<file path="src/rtl/reg_dump_scanner_pkg.sv">
// Shared types and constants for the register dump scanner.
package reg_dump_scanner_pkg;

    typedef enum logic [1:0] {
        StIdle  = 2'd0,
        StLatch = 2'd1,
        StShow  = 2'd2,
        StDone  = 2'd3
    } scan_state_e;

    localparam int unsigned BytesPerWord = 4;

    localparam logic [1:0] ByteLaneFirst = 2'd0;
    localparam logic [1:0] ByteLaneLast  = 2'(BytesPerWord - 1);

    function automatic logic [7:0] byte_lane(input logic [31:0] word, input logic [1:0] sel);
        return word[8*sel +: 8];
    endfunction

endpackage

</file>
<file path="src/rtl/reg_dump_scanner_dwell_timer.sv">
// Counts display cycles for one byte; term_o flags the final cycle of the dwell.
module reg_dump_scanner_dwell_timer #(
    parameter int unsigned DWELL = 4
) (
    input  logic clk_i,
    input  logic rst_i,
    input  logic en_i,
    input  logic clr_i,
    output logic term_o
);

    localparam int unsigned CntW = (DWELL > 1) ? $clog2(DWELL) : 1;
    localparam logic [CntW-1:0] TermCnt = CntW'(DWELL - 1);

    logic [CntW-1:0] count_q, count_d;

    assign term_o = (count_q == TermCnt);

    always_comb begin
        count_d = count_q;
        if (clr_i) begin
            count_d = '0;
        end else if (en_i) begin
            count_d = term_o ? '0 : count_q + CntW'(1);
        end
    end

    always_ff @(posedge clk_i) begin
        if (rst_i) begin
            count_q <= '0;
        end else begin
            count_q <= count_d;
        end
    end

endmodule

</file>
<file path="src/rtl/reg_dump_scanner.sv">
// Sweeps the register file through read port A, showing each word a byte at a time on the LEDs.
module reg_dump_scanner
    import reg_dump_scanner_pkg::*;
#(
    parameter int unsigned ADDR_W    = 5,
    parameter int unsigned DATA_W    = 32,
    parameter int unsigned LEDSIZE   = 8,
    parameter int unsigned LAST_ADDR = 31,
    parameter int unsigned DWELL     = 4
) (
    input  logic               clk,
    input  logic               Reset,
    input  logic               Start,
    input  logic               Hold,
    input  logic [DATA_W-1:0]  R_Data,
    output logic [ADDR_W-1:0]  R_Addr,
    output logic [LEDSIZE-1:0] LED,
    output logic [1:0]         Byte_Sel,
    output logic               Busy,
    output logic               Done
);

    localparam logic [ADDR_W-1:0] LastAddr = ADDR_W'(LAST_ADDR);

    scan_state_e       state_q, state_d;
    logic [ADDR_W-1:0] addr_q, addr_d;
    logic [1:0]        sel_q, sel_d;
    logic [DATA_W-1:0] snap_q, snap_d;
    logic              tmr_en, tmr_clr, tmr_term;

    reg_dump_scanner_dwell_timer #(
        .DWELL (DWELL)
    ) u_dwell_timer (
        .clk_i  (clk),
        .rst_i  (Reset),
        .en_i   (tmr_en),
        .clr_i  (tmr_clr),
        .term_o (tmr_term)
    );

    always_comb begin
        state_d = state_q;
        addr_d  = addr_q;
        sel_d   = sel_q;
        snap_d  = snap_q;
        tmr_en  = 1'b0;
        tmr_clr = 1'b0;
        unique case (state_q)
            StIdle: begin
                if (Start) begin
                    state_d = StLatch;
                    addr_d  = '0;
                end
            end
            StLatch: begin
                // Snapshot decouples the display from writes landing during SHOW.
                snap_d  = R_Data;
                sel_d   = ByteLaneFirst;
                tmr_clr = 1'b1;
                state_d = StShow;
            end
            StShow: begin
                if (!Hold) begin
                    tmr_en = 1'b1;
                    if (tmr_term) begin
                        if (sel_q != ByteLaneLast) begin
                            sel_d = sel_q + 2'd1;
                        end else if (addr_q < LastAddr) begin
                            addr_d  = addr_q + ADDR_W'(1);
                            state_d = StLatch;
                        end else begin
                            state_d = StDone;
                        end
                    end
                end
            end
            StDone: begin
                state_d = StIdle;
                addr_d  = '0;
                sel_d   = ByteLaneFirst;
            end
            default: state_d = StIdle;
        endcase
    end

    always_ff @(posedge clk) begin
        if (Reset) begin
            state_q <= StIdle;
            addr_q  <= '0;
            sel_q   <= ByteLaneFirst;
            snap_q  <= '0;
        end else begin
            state_q <= state_d;
            addr_q  <= addr_d;
            sel_q   <= sel_d;
            snap_q  <= snap_d;
        end
    end

    always_comb begin
        LED = '0;
        if (state_q == StShow) begin
            LED = LEDSIZE'(byte_lane(snap_q, sel_q));
        end
    end

    assign R_Addr   = addr_q;
    assign Byte_Sel = sel_q;
    assign Busy     = (state_q == StLatch) || (state_q == StShow);
    assign Done     = (state_q == StDone);

endmodule
</file>
<file path="config.mk">
export PLATFORM = asap7
export DESIGN_NAME = reg_dump_scanner
export DESIGN_NICKNAME = d
export VERILOG_FILES = /design/src/rtl/reg_dump_scanner_pkg.sv /design/src/rtl/reg_dump_scanner_dwell_timer.sv /design/src/rtl/reg_dump_scanner.sv
export SDC_FILE = /design/constraint.sdc
export NUM_CORES = 1
export LEC_CHECK = 0
export BUFFER_PORTS_ARGS = -buffer_cell BUFx3_ASAP7_75t_R
export CORE_MARGIN = 1
export CORE_UTILIZATION = 60
export CORNER = BC
export DETAILED_ROUTE_END_ITERATION = 8
export MAX_ROUTING_LAYER = M5
export PLACE_DENSITY = 0.9
export SYNTH_ARGS = -nofsm -noshare
export SYNTH_HDL_FRONTEND = slang
export SYNTH_SLANG_ARGS = --single-unit
</file>
<file path="constraint.sdc">
# times in ps, capacitances in fF
create_clock -name clk -period 380 [get_ports clk]
set_clock_uncertainty 15 [all_clocks]
set_input_delay 57 -clock clk [delete_from_list [all_inputs] [get_ports clk]]
set_output_delay 57 -clock clk [all_outputs]
set_load 3 [all_outputs]
</file>
# Word-level counts from Yosys, hierarchy flattened

Cells that the tools add are included.

Output and inout bits: 17
Input bits: 36
Register bits after elaboration: 43

Reductions and logical operators: 9
Order comparisons: 1
Add/subtract/negate cells: 3
Mux-type cells: 21
Shift operators: 1
Equal/unequal tests: 11

Operator list:

| operator                                             | count |
|---|---|
| indexed part select 32 x 6 -> 8 bit                  | 1 |
| two-way mux 5 bit                                    | 5 |
| two-way mux 2 bit                                    | 9 |
| case mux 5 bit (3 select lines)                      | 1 |
| != test 2 bit (second input constant)                | 6 |
| two-way mux 8 bit                                    | 1 |
| case mux 2 bit (4 select lines)                      | 1 |
| AND reduction 4 bit                                  | 2 |
| equality test 2 bit (second input constant)          | 3 |
| AND reduction 6 bit                                  | 1 |
| adder 5 x 1 -> 5 bit (second input constant)         | 1 |
| < comparator 5 bit (second input constant)           | 1 |
| adder 2 x 1 -> 2 bit (second input constant)         | 2 |
| case mux 2 bit (2 select lines)                      | 1 |
| OR reduction 2 bit                                   | 2 |
| two-way mux 1 bit                                    | 3 |
| nonzero test 3 bit                                   | 1 |
| equality test 2 x 1 -> 1 bit (second input constant) | 1 |
| zero test 2 bit                                      | 1 |
| != test 2 x 1 -> 1 bit (second input constant)       | 1 |
| nonzero test 2 bit                                   | 1 |
| logical OR 1 bit                                     | 1 |

# Longest topological paths before layout

Word-level depth: 6
Gate-level depth with buffers: 5
Gate-level depth less buffers: 4

# Cells and area by module

Synthesis repeated with hierarchy kept, for this count alone.

Cells, all modules: 253
Area, all modules: 32.091 um^2

Modules (own cells, without submodules):

| module                       | instances | seq. area each (um^2) | cells each | area an instance (um^2) |
|---|---|---|---|---|
| reg_dump_scanner             | 1         | 11.956                | 242        | 30.662 |
| reg_dump_scanner_dwell_timer | 1         | 0.583                 | 11         | 1.429 |

# Worst setup path after synthesis

No wires, ideal clock.

Path type: reg2out
From: register state_q[0]
To: output port Busy
Setup slack: 159.4 ps
Arrival: 148.6 ps
Data required time: 308.0 ps
Stages on the path, launching flop included: 6
Cells stage by stage: DFFHQNx1 -> INVx2 -> AND2x2 -> BUFx2 -> BUFx2 -> OR2x2

Longest elaborated chain between the ends: 2

Ends and longest elaborated chain:

| what                                                                | RTL line                | source |
|---|---|---|
| start: declaration                                                  | reg_dump_scanner.sv:25  | `scan_state_e state_q, state_d;` |
| start signal: assignment                                            | reg_dump_scanner.sv:88  | `state_q <= StIdle;` |
| start signal: assignment                                            | reg_dump_scanner.sv:93  | `state_q <= state_d;` |
| equality test 2 x 1 -> 1 bit or equality test 2 bit (tied branches) | reg_dump_scanner.sv:109 | `assign Busy = (state_q == StLatch) \|\| (state_q == StShow);` |
| logical OR 1 bit *                                                  | reg_dump_scanner.sv:109 |  |
| end: declaration                                                    | reg_dump_scanner.sv:19  | `output logic Busy,` |

Mark *: on every way between the ends. The rest lies on a longest branch, timed or not.

# Worst setup path after layout

From: register state_q[1]
To: output port Busy

The elaborated chain is that of the path after synthesis.

==> reports/results.tsv <==
stage	metric	value	unit
clocking	cts_tree	built	
critical_path	worst-path-max-fanout	27	
floorplan	start_util	0.613	
finish	drive_gt1_frac	0.462	
synth	synth_top_flop_cell	DFFHQNx1	
critical_path	critPathBufInv	3	
critical_path	start_kind	flip-flop	
clocking	clk_latency	40	ps
finish	final_nets	336	
route	antenna_left	0	
critical_path	crit_chain	INVx1 -> BUFx3 -> AND2x2 -> OR2x2 -> BUFx3	
synth	yosys.area.top_type	DFFHQNx1	
clocking	path_clk_slew	28	ps
synth	yosysWarnings	1	
synth	synthTopCellsByArea	DFFHQNx1 (38%), OA211x2 (18%), NAND2x1 (9.1%)	
synth	netlist-cell-type-count	28	
synth	syn_area_per_cell	0.126	sq um
timing	fin_crit_sh	0.781	
critical_path	path_class	reg2out	
finish	post-route-util	0.708	
synth	syn_inst	260	
floorplan	coreArea	53.5	sq um
grt	grt_max_degree	44	
route	post_drt_wl_per_cell	1.78	microns
power_and_ir_drop	power_density	10100	nW/um^2
route	vias	2469	
synth	synth_most_common_cell	OA211x2	
grt	gr-total-overflow	0	
critical_path	crit_arrival	225	ps
finish	n_antenna_cell	0	
floorplan	num_rows	27	
route	drtIter0Drc	85	
synth	async_flop_share	0	
timing	finalMaxSlewViolations	0	
clocking	hold_buffers	0	
finish	area_delta_synth_final	15.5	%
timing	rsz0062_at_grt	no	
synth	ys_top_cells_by_count	OA211x2 (50), DFFHQNx1 (43), NAND2x1 (34), INVx1 (30), OR3x1 (23)	
power_and_ir_drop	cellLeakagePower	24.8	nW
route	totalWireLength	633	microns
timing	finalHoldViolCount	0	
synth	synth_area	32.8	sq um
clocking	clock_path_buffers	2	
floorplan	die_h	9.39	microns
grt	grt_first_pass_wirelength	1030	microns
route	drc	0	
critical_path	crit_path_max_incr_delay	70	ps
clocking	numCtsBuffers	5	
place	port_buffers	52	
timing	period_minus_slack	297	ps
clocking	htree_levels	2	
clocking	numClockSinks	43	
timing	slew_headroom	0.680	
timing	final-setup-viol-count	0	
timing	tns	0	ps
power_and_ir_drop	vdd_drop_max	0.00205	V
route	dr.pass1.iters	4	
critical_path	worst_path_most_repeated_cell	BUFx3	
clocking	post_cts_resized	0	
synth	syn-num-nets	296	
timing	worst_pin_slew	102	ps
grt	grt.total_usage	0.118	
floorplan	boundaryPins	53	
synth	synth_top_area_share	0.382	
flow_run	maxCapViolCount	0	
critical_path	critPathSlowestCell	DFFHQNx1	
grt	grt_pass1_vias	2290	
timing	fmax	3370	MHz
critical_path	critPathRequiredTime	308	ps
clocking	clock-root-buffer	BUFx2	
synth	ys_ff_latch	43	
place	dp_hpwl	465	microns
place	place.gp.congestion	0.632	
finish	n_fill_cell	295	
critical_path	cpLargestDelayFamily	flip-flops	
critical_path	end_kind	output port	
min_path	hp-class	in2reg	
floorplan	dieArea	88.2	sq um
floorplan	die_x	9.39	microns
route	viasPerCell	6.95	
synth	ys_seq_area_frac	0.382	
outcome	status	finished clean	
clocking	postCtsSetupBuffers	0	
[through the flow]
stage / hold slack (ps) / setup WS (ps) / std cells / total power (W) / instance area [sq um]
2_1_floorplan: 35.1 / 159 / 260 / 0.000283 / 32.8
3_3_place_gp: 36.0 / 131 / 347 / 0.000299 / 37.2
3_5_place_dp: 36.1 / 130 / 347 / 0.000300 / 37.2
4_1_cts: 17.8 / 82.7 / 355 / 0.000383 / 37.9
5_1_grt: 16.8 / 73.9 / 355 / 0.000391 / 37.9
6_report: 18.3 / 83.1 / 355 / 0.000382 / 37.9
[area by class of cell]
type                            count  area, sq um  share of cell area
Sequential cell                    43         12.5               0.331
Timing Repair Buffer               57         4.99               0.132
Clock buffer                        8        0.671              0.0177
Multi-Input combinational cell    162         16.7               0.442
Inverter                           31         1.37              0.0362
Tap cell                           54         1.57              0.0416
[tightest hold or removal path: stages]
cell and delay (ps):
BUFx3 12, OR3x1 12, INVx1 5
[cells by family (layout without fill, tap and decap cells)]
logic type             Yosys count  count (layout)  synth area share
and+or+nand+nor                 91              91             0.256
DFF                             43              43             0.382
AOI/OAI and AO/OA               71              71             0.254
buffers and inverters           55              96             0.108
[metal layers]
metal | vias up | wire length, microns | track usage | part of all wire
M7 | - | 0 | - | 0
M6 | 0 | 0 | - | 0
M5 | 0 | 30 | 0.0326 | 0.047
M4 | 32 | 62 | 0.0307 | 0.098
M3 | 162 | 304 | 0.174 | 0.48
M2 | 1282 | 236 | 0.206 | 0.37
M1 | 993 | - | - | -
[placed cells by master, fill, tap and decap left out, types with 5 or more instances in the layout]
cell,n
BUFx3,57
OA211x2,50
DFFHQNx1,43
NAND2x1,34
INVx1,30
OR3x1,23
OA21x2,11
AND3x1,9
BUFx2,6
AND2x2,5
[worst paths after layout]
| kind | startpoint | end | slack [ps] | cells after the start |
|---|---|---|---|---|
| worst max register to register | state_q[0]$_SDFFE_PP0P_ | snap_q[6]$_SDFFE_PP0P_ | 143 | 6 |
| worst max-delay path | state_q[1]$_SDFFE_PP0P_ | Busy | 83 | 5 |
| worst min register to register | snap_q[31]$_SDFFE_PP0P_ | snap_q[31]$_SDFFE_PP0P_ | 38 | 2 |
| worst min-delay path | Reset | state_q[0]$_SDFFE_PP0P_ | 18 | 3 |
[power by group]
| group | total, W | leakage (nW) | internal [W] | switching (W) |
|---|---|---|---|---|
| registers | 0.000204 | 7.01 | 0.000193 | 0.0000114 |
| logic | 0.0000893 | 17.3 | 0.0000473 | 0.0000419 |
| clock network | 0.0000884 | 0.435 | 0.0000338 | 0.0000546 |
| total | 0.000382 | 24.8 | 0.000274 | 0.000108 |
[registers in the layout, summed over array words and instances (netlist names)]
signal                 count
u_dwell_timer.count_q      2
R_Addr                     5
Byte_Sel                   2
state_q                    2
snap_q                    32
Note: power is estimated with default switching activity, not from simulation.
